`src/rtl/prefix_adder_pipe_pkg.sv`:
```
// prefix_adder_pipe_pkg
//   Shared constant functions for the pipelined Kogge-Stone adder.
//   clog2     : prefix depth for a given operand width.
//   cut_after : whether a register slice follows a given prefix level.
//   There are no ports; the package is imported by prefix_adder_pipe.
`ifndef PREFIX_ADDER_PIPE_PKG_SV
`define PREFIX_ADDER_PIPE_PKG_SV

package prefix_adder_pipe_pkg;

  // Ceiling log2 for n >= 1 (clog2(1) = 0).
  function automatic int clog2(input int n);
    int r;
    r = 0;
    for (int v = 1; v < n; v = v * 2) begin
      r++;
    end
    return r;
  endfunction

  // Levels are numbered from 0. A cut follows every per_stage-th level.
  // The last level always gets one, so the sum stage starts from registers.
  // Pipeline latency is therefore ceil(levels / per_stage) + 1.
  function automatic bit cut_after(input int lvl, input int levels, input int per_stage);
    return (((lvl + 1) % per_stage) == 0) || (lvl == levels - 1);
  endfunction

endpackage

`endif

```
`src/rtl/prefix_adder_pipe_pg_combine_cell.sv`:
```
// pg_combine_inv / pg_combine_cell
//   Group propagate/generate combine for one prefix node.
//   The upper group (hi) is merged with the adjacent lower group (lo).
//   pg_combine_inv is the inverting AOI/NAND form.
//   pg_combine_cell restores true polarity so prefix levels can be chained
//   without tracking alternating polarity.
//   Ports (both modules):
//     g_hi_i, p_hi_i : generate/propagate of the upper group
//     g_lo_i, p_lo_i : generate/propagate of the lower group
//     pg_combine_inv  : g_n_o = ~(Gu | Pu&Gl), p_n_o = ~(Pu & Pl)
//     pg_combine_cell : g_o   =   Gu | Pu&Gl,  p_o   =   Pu & Pl
`ifndef PREFIX_ADDER_PIPE_PG_COMBINE_CELL_SV
`define PREFIX_ADDER_PIPE_PG_COMBINE_CELL_SV

module pg_combine_inv (
  input  logic g_hi_i,
  input  logic p_hi_i,
  input  logic g_lo_i,
  input  logic p_lo_i,
  output logic g_n_o,
  output logic p_n_o
);
  assign g_n_o = ~(g_hi_i | (p_hi_i & g_lo_i));
  assign p_n_o = ~(p_hi_i & p_lo_i);
endmodule

module pg_combine_cell (
  input  logic g_hi_i,
  input  logic p_hi_i,
  input  logic g_lo_i,
  input  logic p_lo_i,
  output logic g_o,
  output logic p_o
);
  logic g_n;
  logic p_n;

  pg_combine_inv u_inv (
    .g_hi_i (g_hi_i),
    .p_hi_i (p_hi_i),
    .g_lo_i (g_lo_i),
    .p_lo_i (p_lo_i),
    .g_n_o  (g_n),
    .p_n_o  (p_n)
  );

  assign g_o = ~g_n;
  assign p_o = ~p_n;
endmodule

`endif

```
`src/rtl/prefix_adder_pipe.sv`:
```
// prefix_adder_pipe
//   Pipelined Kogge-Stone adder/subtractor with a valid/ready handshake.
//   A register slice follows every STAGE_LEVELS prefix levels, and one
//   follows the final level. A registered sum stage drives the outputs.
//   Latency is ceil(clog2(WIDTH)/STAGE_LEVELS) + 1 cycles.
//   The whole pipeline stalls together whenever the output is held.
//   Ports:
//     clk, rst            : rising-edge clock, synchronous active-high reset
//     in_valid / in_ready : operand beat handshake (in_ready = pipeline enable)
//     a, b, cin, sub      : operands; sub=1 computes a + ~b + 1, ignoring cin
//     out_valid/out_ready : result beat handshake
//     sum, cout, ovf      : result, carry out (not-borrow for sub), signed overflow
`ifndef PREFIX_ADDER_PIPE_SV
`define PREFIX_ADDER_PIPE_SV

module prefix_adder_pipe
  import prefix_adder_pipe_pkg::*;
#(
  parameter int WIDTH        = 32,
  parameter int STAGE_LEVELS = 2
) (
  input  logic             clk,
  input  logic             rst,
  input  logic             in_valid,
  output logic             in_ready,
  input  logic [WIDTH-1:0] a,
  input  logic [WIDTH-1:0] b,
  input  logic             cin,
  input  logic             sub,
  output logic             out_valid,
  input  logic             out_ready,
  output logic [WIDTH-1:0] sum,
  output logic             cout,
  output logic             ovf
);
  localparam int L = clog2(WIDTH);

  // Every stage advances together. It only holds while a result waits.
  logic en;
  logic out_valid_q;

  assign en       = !out_valid_q || out_ready;
  assign in_ready = en;

  // Stage 0: bit-level p/g. Vector index j holds bit position j-1.
  // Index 0 is the carry-in, treated as a pure generate (p = 0).
  // So after the prefix tree, G at index j is carry(j-1).
  logic [WIDTH-1:0] b_eff;
  logic [WIDTH-1:0] p_bits;
  logic             c0;
  logic [WIDTH:0]   g_init;
  logic [WIDTH:0]   p_init;

  assign b_eff  = sub ? ~b : b;
  assign c0     = sub ? 1'b1 : cin;
  assign p_bits = a ^ b_eff;
  assign g_init = {a & b_eff, c0};
  assign p_init = {p_bits, 1'b0};

  genvar gi;
  for (gi = 0; gi < L; gi++) begin : g_lvl
    localparam int DIST = 1 << gi;

    logic [WIDTH:0]   g_src;
    logic [WIDTH:0]   p_src;
    logic [WIDTH:0]   g_d;
    logic [WIDTH:0]   p_d;
    logic [WIDTH:0]   g_nxt;
    logic [WIDTH:0]   p_nxt;
    logic [WIDTH-1:0] pb_src;
    logic [WIDTH-1:0] pb_nxt;
    logic             v_src;
    logic             v_nxt;

    if (gi == 0) begin : g_from_in
      assign g_src  = g_init;
      assign p_src  = p_init;
      assign pb_src = p_bits;
      assign v_src  = in_valid;
    end else begin : g_from_prev
      assign g_src  = g_lvl[gi-1].g_nxt;
      assign p_src  = g_lvl[gi-1].p_nxt;
      assign pb_src = g_lvl[gi-1].pb_nxt;
      assign v_src  = g_lvl[gi-1].v_nxt;
    end

    // Nodes whose lower partner would fall below the carry-in position
    // already span down to it and just pass through.
    for (genvar gj = 0; gj <= WIDTH; gj++) begin : g_node
      if (gj >= DIST) begin : g_cell
        pg_combine_cell u_cell (
          .g_hi_i (g_src[gj]),
          .p_hi_i (p_src[gj]),
          .g_lo_i (g_src[gj-DIST]),
          .p_lo_i (p_src[gj-DIST]),
          .g_o    (g_d[gj]),
          .p_o    (p_d[gj])
        );
      end else begin : g_buf
        assign g_d[gj] = g_src[gj];
        assign p_d[gj] = p_src[gj];
      end
    end

    if (cut_after(gi, L, STAGE_LEVELS)) begin : g_cut
      logic [WIDTH:0]   g_q;
      logic [WIDTH:0]   p_q;
      logic [WIDTH-1:0] pb_q;
      logic             v_q;

      // Only the valid bit needs reset; data behind a clear valid is ignored.
      always_ff @(posedge clk) begin
        if (rst) begin
          v_q <= 1'b0;
        end else if (en) begin
          v_q  <= v_src;
          g_q  <= g_d;
          p_q  <= p_d;
          pb_q <= pb_src;
        end
      end

      assign g_nxt  = g_q;
      assign p_nxt  = p_q;
      assign pb_nxt = pb_q;
      assign v_nxt  = v_q;
    end else begin : g_comb
      assign g_nxt  = g_d;
      assign p_nxt  = p_d;
      assign pb_nxt = pb_src;
      assign v_nxt  = v_src;
    end
  end

  // Sum stage. G[WIDTH] spans bits WIDTH-1..0 at least. Folding in the
  // carry-in once more gives carry(MSB). If G[WIDTH] already included it,
  // P[WIDTH] is 0 and the extra term has no effect.
  logic [WIDTH:0]   g_fin;
  logic [WIDTH:0]   p_fin;
  logic [WIDTH-1:0] pb_fin;
  logic             v_fin;
  logic [WIDTH-1:0] sum_d;
  logic             cout_d;
  logic             ovf_d;
  logic [WIDTH-1:0] sum_q;
  logic             cout_q;
  logic             ovf_q;
  logic             unused_p_fin;

  assign g_fin  = g_lvl[L-1].g_nxt;
  assign p_fin  = g_lvl[L-1].p_nxt;
  assign pb_fin = g_lvl[L-1].pb_nxt;
  assign v_fin  = g_lvl[L-1].v_nxt;

  assign sum_d  = pb_fin ^ g_fin[WIDTH-1:0];
  assign cout_d = g_fin[WIDTH] | (p_fin[WIDTH] & g_fin[0]);
  // g_fin[WIDTH-1] is the carry into the MSB.
  assign ovf_d  = g_fin[WIDTH-1] ^ cout_d;

  // Only the topmost group propagate is needed by the sum stage.
  assign unused_p_fin = ^p_fin[WIDTH-1:0];

  always_ff @(posedge clk) begin
    if (rst) begin
      out_valid_q <= 1'b0;
      sum_q       <= '0;
      cout_q      <= 1'b0;
      ovf_q       <= 1'b0;
    end else if (en) begin
      out_valid_q <= v_fin;
      sum_q       <= sum_d;
      cout_q      <= cout_d;
      ovf_q       <= ovf_d;
    end
  end

  assign out_valid = out_valid_q;
  assign sum       = sum_q;
  assign cout      = cout_q;
  assign ovf       = ovf_q;

endmodule

`endif

```
`config.mk`:
```
export PLATFORM = asap7
export DESIGN_NAME = prefix_adder_pipe
export DESIGN_NICKNAME = d
export VERILOG_FILES = /design/src/rtl/prefix_adder_pipe_pkg.sv /design/src/rtl/prefix_adder_pipe_pg_combine_cell.sv /design/src/rtl/prefix_adder_pipe.sv
export SDC_FILE = /design/constraint.sdc
export NUM_CORES = 1
export LEC_CHECK = 0
export ABC_CLOCK_PERIOD_IN_PS = 160
export BUFFER_PORTS_ARGS = -buffer_cell BUFx2_ASAP7_75t_R
export CAP_MARGIN = 20
export CORE_ASPECT_RATIO = 0.75
export CORE_UTILIZATION = 47
export CORNER = BC
export DETAILED_ROUTE_END_ITERATION = 8
export GPL_ROUTABILITY_DRIVEN = 0
export PLACE_DENSITY = 0.73
export SKIP_CTS_REPAIR_TIMING = 1
export SLEW_MARGIN = 30
export SYNTH_ARGS = -nofsm -noshare
export SYNTH_HDL_FRONTEND = slang
export SYNTH_SLANG_ARGS = --single-unit
```
`constraint.sdc`:
```
# times in ps, capacitances in fF
create_clock -name clk -period 160 [get_ports clk]
set_clock_uncertainty 20 [all_clocks]
set_input_delay 16 -clock clk [delete_from_list [all_inputs] [get_ports clk]]
set_output_delay 16 -clock clk [all_outputs]
set_load 1 [all_outputs]
```
# [Yosys cells after proc, flatten, opt, wreduce, memory -nomap -nowiden]
# Cells that the tools add are included.
# W data, S select, Z words.
[op_classes] mux=2 bitwise=379 n_reduce_logical=3
[op_table] cell="$and A1 B1 Y1" n=238
[op_table] cell="$or A1 B1 Y1" n=135
[op_table] cell="$xor A32 B32 Y32" n=2
[op_table] cell="$and A32 B32 Y32" n=1
[op_table] cell="$mux W32" n=1
[op_table] cell="$not A32 Y32" n=1
[op_table] cell="$reduce_and A2 Y1" n=1
[op_table] cell="$logic_not A1 Y1" n=1
[op_table] cell="$logic_or A1 B1 Y1" n=1
[op_table] cell="$mux W1" n=1
[op_table] cell="$not A1 Y1" n=1
[op_table] cell="$xor A1 B1 Y1" n=1
[totals] ff_bits=280 in_bits=70 out_inout_bits=36

# [Logic depth before layout (Yosys ltp)]
# Gate-level depths: netlist of run 1.
[depth] word_depth=7 depth_mapped=7 ltp_nobuf=6

# [Cells and area by module]
# A second synthesis of run 1 with hierarchy kept.
[unflattened] cells_unflattened=1850 hier_area_um2=228.891
[modules_own_cells] module="prefix_adder_pipe" instances=1 cells_each=1314 area_per_inst_um2=182.002
[modules_own_cells] module="pg_combine_inv" instances=134 cells_each=2 area_per_inst_um2=0.204
[modules_own_cells] module="pg_combine_cell" instances=134 cells_each=2 area_per_inst_um2=0.146

# [Least setup slack after synthesis of run 1]
# OpenSTA, ideal clock, no wires.
[synth_path] kind="reg2reg" start="register out_valid_q, in the netlist out_valid" end="register g_lvl[1].g_cut.g_q[1]" setup_time_ps=15.1 arrival_time_ps=149.7 required_time_ps=124.9 slack_ps=-24.8 stages_incl_launch_ff=8 n_path_buf=2 cell_sequence="DFFHQNx1 -> NOR2x1 -> INVx2 -> NAND2x2 -> BUFx3 -> BUFx2 -> NAND2x1 -> OA21x2"
[synth_between] elab_chain_len=3
[synth_rtl] item="start: declaration" line="prefix_adder_pipe.sv:40" source="logic out_valid_q;"
[synth_rtl] item="start signal: assignment" line="prefix_adder_pipe.sv:170" source="out_valid_q <= v_fin;"
[synth_rtl] item="$logic_not A1 Y1" line="prefix_adder_pipe.sv:42" source="assign en = !out_valid_q || out_ready;"
[synth_rtl] item="$logic_or A1 B1 Y1" line="prefix_adder_pipe.sv:42"
[synth_rtl] item="$reduce_and A2 Y1 (no source line)"
[synth_rtl] item="end signal: assignment" line="prefix_adder_pipe.sv:117" source="g_q <= g_d;"
[synth_rtl] item="end: declaration" line="prefix_adder_pipe.sv:106" source="logic [WIDTH:0] g_q;"
# Every way passes these cells.
# A chain may end at the register's enable or synchronous reset.

# [Worst setup path in the final report of run 1]
[layout_path] start="register out_valid_q, in the netlist out_valid" end="register g_lvl[1].g_cut.g_q[12]"
# The elaborated chain is that of the path after synthesis.

==> flow_summary.toml, run 1 <==
[hold_path]
min_to = "g_lvl[1].g_cut.g_q[12]"
min_path_cells = 5
worstHoldStart = "a[11]"
min_path_type = "in -> reg"

[power]
power_uw = 7670
cellPowerDensity_nw_per_um2 = 32100
p_leak_uw = 0.158
peakVddDrop_v = 0.0112

[yosys]
synth_cells = 1385
ys.flop_type = "DFFHQNx1"
syn_area_per_cell_um2 = 0.140
yosys_warnings = 1
synth_largest_area_cell = "DFFHQNx1"
synth_most_common_cell = "DFFHQNx1"
ys_ff_latch = 280
yosys.area.top_type_share_pct = 42.0
ys_top_cells_by_count = "280 x DFFHQNx1, 116 x AOI21x1, 108 x NAND2x1"
netlist_area_um2 = 195
synth_nets = 1455
ys_seq_area_share_pct = 42.0
ys_async_sr_fraction_pct = 0
synth_cell_type_count = 36
synthTopCellsByArea = "DFFHQNx1 42%, AOI21x1 7.0%, XNOR2x2 6.8%"

[sta]
fmax_mhz = 4810
worst_slew_pin_slew_ps = 94.1
fin_ws_ps = -47.9
slew_headroom_pct = 70.6
period_share_pct = 130
finalHoldViolations = 0
setup_viol_count_final = 275
rsz0062_at_grt = "true"
slew_violations = 0
fin_crit_ps = 208
finalSetupTns_ps = -9155

[routing]
wl_um = 4100
vias = 14300
drc = 0
first_pass_iters = 4
vias_per_cell = 7.55
routedWlPerCell_um = 2.17
drt_iter0_drc = 443
ant_nets = 0

[global_routing]
groute.usage.overall_pct = 9.16
use_m2_pct = 22.8
grt_pass1_vias = 12400
gr-total-overflow = 0
grt_use_m4_pct = 1.42
grt_max_degree = 64
grtUsagem3_pct = 18.5
grt_pass1_wl_um = 6140
top_usage_layer = "M2"

[placed_design]
place_hpwl_um = 3080
io_buffers = 105
placed_cells = 1695

[clocking]
cts_sinks = 280
numCtsBuffers = 15
path_clk_slew_ps = 14
clk_latency_ps = 67
cts_buffer_depth = 3
cts_tree = "done"
h-tree-depth = 1
clockRootBuffer = "BUFx8"

[setup_path]
critical_path_class = "reg -> reg"
r2r_start = "out_valid"
setup.worst_path.start_class = "flop"
slowest_delay_ps = 41
cp.required_ps = 197
cp_num_buf_inv = 4
worst_path_max_delay_cell = "DFFHQNx1"
critical_path_arrival_ps = 245
timing.rr.end = "g_lvl[1].g_cut.g_q[12]"
regToRegSetupSlack_ps = -48
path_cells = "NOR2x1, INVx3, BUFx6f, NAND2x2, BUFx6f, BUFx12f, OR3x1, OA21x2"
cp_common_cell = "BUFx6f"
cp_max_fo = 25
cp-end-kind = "flop"
r2r.worst_path.cells = 8
cp_top_family = "buffers and inverters"

[floorplan]
die_w_um = 25.5
die_h_um = 19.6
start_util_pct = 48.0
num_rows = 64
ios = 106
core_area_um2 = 405
dieArea_um2 = 500

[run]
cap_viol_max_count = 0

[run_status]
status = "complete, but fails checks"
violations = "negative setup slack"

[cells_and_area]
nNetsFinal = 1825
antenna_cells = 0
drive_gt1_share_pct = 45.8
syn_to_final_growth_pct = 22.9
nFillCells = 1935
layout.cells.non_filler = 1891
[layout make-up]
cell class / instances / area (um2) / area share [%]
multi-input cells: 918 / 102 / 42.6
flip-flops and latches: 280 / 81.6 / 34.2
repair buffers: 437 / 41.6 / 17.4
clock buffers: 22 / 5.25 / 2.20
inverters: 103 / 4.56 / 1.91
well taps: 128 / 3.73 / 1.56
clock inverters: 3 / 0.394 / 0.165
[metrics by stage]
| step | utilization, % | setup WS [ps] | hold slack (ps) | cell area [um2] |
|---|---|---|---|---|
| floorplan | - | -13.6 | -9.27 | 197 |
| global placement | 53.1 | -31.7 | 14.2 | 215 |
| detailed placement | 53.1 | -32.7 | 14.4 | 215 |
| CTS | 54.5 | -74.6 | -47.2 | 221 |
| global route | 59.0 | -53.9 | -1.76 | 239 |
| finish | 59.0 | -47.9 | 0.362 | 239 |
[flip-flops by register name (all words and copies together), names as in the netlist]
| register | flops |
|---|---|
| out_valid | 1 |
| g_lvl.g_cut.g_q | 66 |
| cout | 1 |
| sum | 32 |
| g_lvl.g_cut.pb_q | 96 |
| g_lvl.g_cut.v_q | 3 |
| ovf | 1 |
| g_lvl.g_cut.p_q | 47 |
| g_fin | 33 |
[worst max-delay path by stage]
stage               from                endpoint  slack [ps]  cells past startpoint
2_1_floorplan  out_valid  g_lvl[3].g_cut.p_q[31]         -14                      6
3_3_place_gp         sub  g_lvl[1].g_cut.p_q[31]         -32                      7
3_5_place_dp         sub  g_lvl[1].g_cut.p_q[31]         -33                      7
4_1_cts        out_valid                in_ready         -75                      4
5_1_grt        out_valid  g_lvl[1].g_cut.g_q[12]         -54                      8
6_report       out_valid  g_lvl[1].g_cut.g_q[12]         -48                      8
[power breakdown]
part           total [uW]  switching (uW)  leakage [uW]  internal, uW
registers            3680             364        0.0418          3320
clock network        1840             918       0.00543           921
logic                2150             882         0.111          1270
[logic make-up (layout without fill, tap and decap cells)]
kind of cell / Yosys count / count (layout) / share of synthesized area, %
AOI/OAI and AO/OA: 486 / 486 / 28.1
and+or+nand+nor: 328 / 328 / 15.3
DFF: 280 / 280 / 42.0
buffers and inverters: 187 / 565 / 6.14
xor gates and xnor gates: 99 / 99 / 8.22
adders and majority gates: 5 / 5 / 0.337
[metal layers]
| layer | wire length (um) | vias to the layer above | share of wire (%) |
|---|---|---|---|
| M1 | - | 5636 | - |
| M2 | 1590 | 7764 | 39 |
| M3 | 2040 | 763 | 50 |
| M6 | 1 | 0 | 0.024 |
| M5 | 114 | 2 | 2.8 |
| M7 | 0 | - | 0 |
| M4 | 351 | 118 | 8.6 |
[cell usage in the layout (no fill, tap or decap), types with 27 or more instances in the layout]
cell,netlist,layout
AO221x1,41,41
BUFx2,53,244
AND3x1,105,103
INVx1,101,100
OA211x2,84,84
BUFx3,13,129
OA21x2,103,103
OR3x1,27,27
DFFHQNx1,280,280
AND2x2,39,37
OAI21x1,31,31
AOI21x1,116,116
BUFx6f,6,39
NAND2x1,108,99
AO21x1,76,76
XNOR2x2,82,82
[tightest hold or removal path, stage by stage]
cell	delay (ps)
BUFx2	10
BUFx2	16
AND2x2	16
OR3x1	10
OA21x2	14
(Power assumes the default switching activity.)
==> run 2, diff against run 1 <==
CORE_ASPECT_RATIO = 1.4   (was 0.75)
==> run 2 against run 1 <==
Compared with the run above:
- the flow still finishes with violations (negative setup slack)
- sequential share of layout area hardly changed
- design area about the same
- via count fell by 3.5%
- critical path type unchanged
- highest routed layer is now M5
==> flow_summary.toml, run 2 (synthesis results as in run 1) <==
[clocking]
numCtsBuffers = 14
h-tree-depth = 1
cts_sinks = 280
path_clk_slew_ps = 19
cts_buffer_depth = 3
clk_latency_ps = 65
clockRootBuffer = "BUFx8"
cts_tree = "done"

[setup_path]
cp.required_ps = 194
cp_num_buf_inv = 5
path_cells = "NOR2x1, INVx3, BUFx4f, AND2x4, BUFx12f, BUFx6f, NAND3x1, INVx1, AO32x1"
cp_top_family = "buffers and inverters"
slowest_delay_ps = 43
setup.worst_path.start_class = "flop"
cp_max_fo = 8
critical_path_class = "reg -> reg"
critical_path_arrival_ps = 247
worst_path_max_delay_cell = "DFFHQNx1"
cp-end-kind = "flop"

[sta]
slew_headroom_pct = 71.4
whs_ps = 1.82
period_share_pct = 134
rsz0062_at_grt = "true"
worst_slew_pin_slew_ps = 91.4
fin_ws_ps = -53.7
fin_crit_ps = 214
fmax_mhz = 4680
finalHoldViolations = 0
setup_viol_count_final = 280
slew_violations = 0

[global_routing]
groute.usage.overall_pct = 8.86
grt_pass1_wl_um = 5920
grt_pass1_vias = 12100
grt_max_degree = 59
gr-total-overflow = 0

[routing]
drt_iter0_drc = 344
drc = 0
first_pass_iters = 4
wl_um = 3880
vias = 13800
routedWlPerCell_um = 2.00
ant_nets = 0
vias_per_cell = 7.11

[run_status]
violations = "negative setup slack"
status = "complete, but fails checks"

[cells_and_area]
syn_to_final_growth_pct = 22.9
layout.cells.non_filler = 1940
utilization_pct = 58.8
largest_reg_flops = 96
final_common_cell = "DFFHQNx1"
final_cell_area_um2 = 239
layout_common_cells = "280 x DFFHQNx1, 242 x BUFx2, 137 x BUFx3, 116 x AOI21x1, 105 x AND3x1"
regArea_um2 = 81.6
largest-register = "g_lvl.g_cut.pb_q"
multiInputGateArea_um2 = 102
antenna_cells = 0
nNetsFinal = 1826
drive_gt1_share_pct = 46.0
nFillCells = 2035
largestRegisters = "g_lvl.g_cut.pb_q (96), g_lvl.g_cut.g_q (66), g_lvl.g_cut.p_q (47)"

[power]
cellPowerDensity_nw_per_um2 = 32400
p_leak_uw = 0.156
peakVddDrop_v = 0.0140
power_uw = 7760

[floorplan]
num_rows = 88
dieArea_um2 = 500
die_h_um = 26.1
core_area_um2 = 407
start_util_pct = 47.8
die_w_um = 19.2
ios = 106

[placed_design]
placed_cells = 1755
place_hpwl_um = 2940
io_buffers = 105
dpl_cell_area_um2 = 217

[run]
cap_viol_max_count = 0

[hold_path]
min_path_type = "in -> reg"
run 2: changes by cell type in the layout (fill, tap and decap cells not counted), sizes merged:
cell,previous run,this run
CKINVDC,0,1
BUF,459,460
INV,106,105
run 2: per-layer routing:
metal  part of all wire [%]  vias to the layer above  GRT usage, %  wire, um
M1                        -                     5641             -         -
M4                      5.7                       65          1.72       219
M3                       52                      554          18.5      2010
M5                      2.5                        0          2.09        98
M6                        0                        0             0         0
M7                        0                        -             0         0
M2                       40                     7525          20.7      1550
run 2: final timing paths:
| kind | start | to | slack [ps] | cells past startpoint |
|---|---|---|---|---|
| worst max-delay path | out_valid | g_lvl[1].g_cut.p_q[6] | -54 | 9 |
| worst min-delay path | b[15] | g_lvl[1].g_cut.g_q[17] | 2 | 6 |
| worst max register to register | out_valid | g_lvl[1].g_cut.p_q[6] | -54 | 9 |
| worst min register to register | g_lvl[3].g_cut.p_q[30] | g_lvl[3].g_cut.p_q[30] | 15 | 1 |
run 2: cell type report:
cell class | instances | area share, %
Inverter | 103 | 1.91
Sequential cell | 280 | 34.1
Timing Repair Buffer | 439 | 16.7
Tap cell | 176 | 2.15
Clock inverter | 3 | 0.219
Clock buffer | 21 | 2.38
Multi-Input combinational cell | 918 | 42.6
run 2: power by group:
part,total (uW),internal [uW],switching [uW]
registers,3670,3320,356
logic,2160,1280,880
clock network,1930,1020,910
run 2: worst reg2reg max path: cells and delay by family, from the launching register on:
kind / cells / stage delay (ps)
buf+inv: 5 / 73
simple gates: 3 / 47
flops: 1 / 43
compound gates: 1 / 19
run 2: per-stage QoR:
step | TNS (ps) | setup WS [ps]
finish | -10579 | -53.7
floorplan | -2972 | -13.6
global route | -10932 | -53.8
global placement | -5976 | -32.5
detailed placement | -6307 | -35.0
CTS | -6242 | -82.2
==> run 3, diff against run 2 <==
SETUP_SLACK_MARGIN = 30.0   (was unset)
==> run 3 against run 2 <==
Compared with the run above:
- the run ends with negative hold slack, negative setup slack unresolved
- setup slack better by 5.5 ps
- cell count is 0.57% lower
- via count is 1.2% lower
- sequential power hardly changed
- global-route usage is 0.053 points lower
- sequential cell count stayed put
- register-to-register slack better by 5 ps
- critical path type unchanged
==> flow_summary.toml, run 3 (synthesis results as in run 1) <==
[clocking]
cts_tree = "done"
numCtsBuffers = 14
cts_buffer_depth = 3
cts_sinks = 280
h-tree-depth = 1
path_clk_slew_ps = 15
clk_latency_ps = 64
clockRootBuffer = "BUFx8"

[routing]
routedWlPerCell_um = 1.98
drc = 0
vias_per_cell = 7.06
drt_iter0_drc = 311
first_pass_iters = 5
ant_nets = 0
vias = 13600
wl_um = 3810

[cells_and_area]
final_common_cell = "DFFHQNx1"
layout_common_cells = "280 x DFFHQNx1, 233 x BUFx2, 136 x BUFx3, 116 x AOI21x1, 104 x AND3x1"
layout.cells.non_filler = 1929
syn_to_final_growth_pct = 22.2
largest_reg_flops = 96
antenna_cells = 0
largest-register = "g_lvl.g_cut.pb_q"
drive_gt1_share_pct = 45.8
largestRegisters = "g_lvl.g_cut.pb_q (96), g_lvl.g_cut.g_q (66), g_lvl.g_cut.p_q (47)"
nNetsFinal = 1816

[hold_path]
min_path_type = "in -> reg"
min_path_cells = 5
min_to = "g_lvl[3].g_cut.g_q[4]"
worstHoldStart = "out_ready"

[setup_path]
slowest_delay_ps = 42
r2r_start = "out_valid"
timing.rr.end = "g_lvl[1].g_cut.g_q[15]"
cp_max_fo = 25
critical_path_class = "reg -> reg"
setup.worst_path.start_class = "flop"
cp_common_cell = "BUFx6f"
cp-end-kind = "flop"
regToRegSetupSlack_ps = -48
cp.required_ps = 197
worst_path_max_delay_cell = "DFFHQNx1"
path_cells = "NOR2x1, INVx3, BUFx3, NAND2x2, BUFx6f, BUFx6f, AO21x1, OA21x2"
critical_path_arrival_ps = 246
r2r.worst_path.cells = 8

[floorplan]
die_w_um = 19.2
ios = 106
die_h_um = 26.1
start_util_pct = 47.8
dieArea_um2 = 500
num_rows = 88
core_area_um2 = 407

[sta]
whs_ps = -15.4
rsz0062_at_grt = "true"
period_share_pct = 130
worst_slew_pin_slew_ps = 56.3
slew_headroom_pct = 82.4
slew_violations = 0
fin_crit_ps = 208
finalSetupTns_ps = -9590
fin_ws_ps = -48.2
setup_viol_count_final = 274
fmax_mhz = 4800
finalHoldViolations = 10

[global_routing]
grt_pass1_wl_um = 5890
gr-total-overflow = 0
grt_max_degree = 41
groute.usage.overall_pct = 8.81
grt_pass1_vias = 12100

[run]
cap_viol_max_count = 0

[run_status]
violations = "negative hold slack, negative setup slack"
status = "complete, but fails checks"

[placed_design]
place_hpwl_um = 2980
io_buffers = 105
placed_cells = 1762

[power]
cellPowerDensity_nw_per_um2 = 31700
p_leak_uw = 0.154
peakVddDrop_v = 0.0109
[run 3: cell types whose count changed in the layout (fill, tap and decap cells not counted), moves of 2 or more]
cell / change
BUFx12: -3
AND2x2: -2
BUFx4: -2
BUFx2: -9
BUFx12f: -3
BUFx10: +2
BUFx4f: +5
[run 3: worst max-delay path by stage]
stage	start	endpoint	slack [ps]	depth (start not counted)
after floorplan	out_valid	g_lvl[3].g_cut.p_q[31]	-14	6
after global placement	out_valid	g_lvl[4].g_cut.pb_q[21]	-33	7
after detailed placement	out_valid	g_lvl[4].g_cut.pb_q[24]	-36	7
after CTS	out_valid	in_ready	-77	5
after global routing	out_valid	g_lvl[4].g_cut.pb_q[24]	-54	8
final	out_valid	g_lvl[1].g_cut.g_q[15]	-48	8
[run 3: layout make-up]
class,instances,area [um2]
Fill cell,2087,169
Timing Repair Buffer,429,38.9
Clock buffer,20,4.91
Clock inverter,3,0.496
Sequential cell,280,81.6
Inverter,103,4.56
Tap cell,176,5.13
Multi-Input combinational cell,918,102
[run 3: per-stage QoR]
stage | worst slack, ps | total power, uW | cell area, um2 | hold WS (ps) | utilization [%]
2_1_floorplan | -13.6 | 5250 | 197 | -9.27 | -
3_3_place_gp | -33.5 | 5730 | 219 | 14.2 | 53.7
3_5_place_dp | -36.0 | 5760 | 219 | 14.5 | 53.7
4_1_cts | -77.3 | 7420 | 224 | -47.3 | 55.1
5_1_grt | -54.0 | 7740 | 238 | -18.1 | 58.5
6_report | -48.2 | 7550 | 238 | -15.4 | 58.5
[run 3: routing by layer]
layer	wire [um]	global-route usage, %	part of all wire (%)
M2	1540	20.2	40
M3	2000	19.2	52
M4	206	1.57	5.4
M5	69	1.48	1.8
M6	0	0	0
M7	0	0	0
[run 3: power by group]
group	internal, uW	total (uW)	switching, uW
logic	1260	2140	879
registers	3320	3670	356
clock network	851	1740	887
total	5420	7550	2120
[run 3: critical path, delay by kind of cell (launching register included)]
family                 cells  cell delay [ps]
flip-flops                 1               42
AND/OR/NAND/NOR            2               28
AO/OA/AOI/OAI              2               33
buffers and inverters      4               69
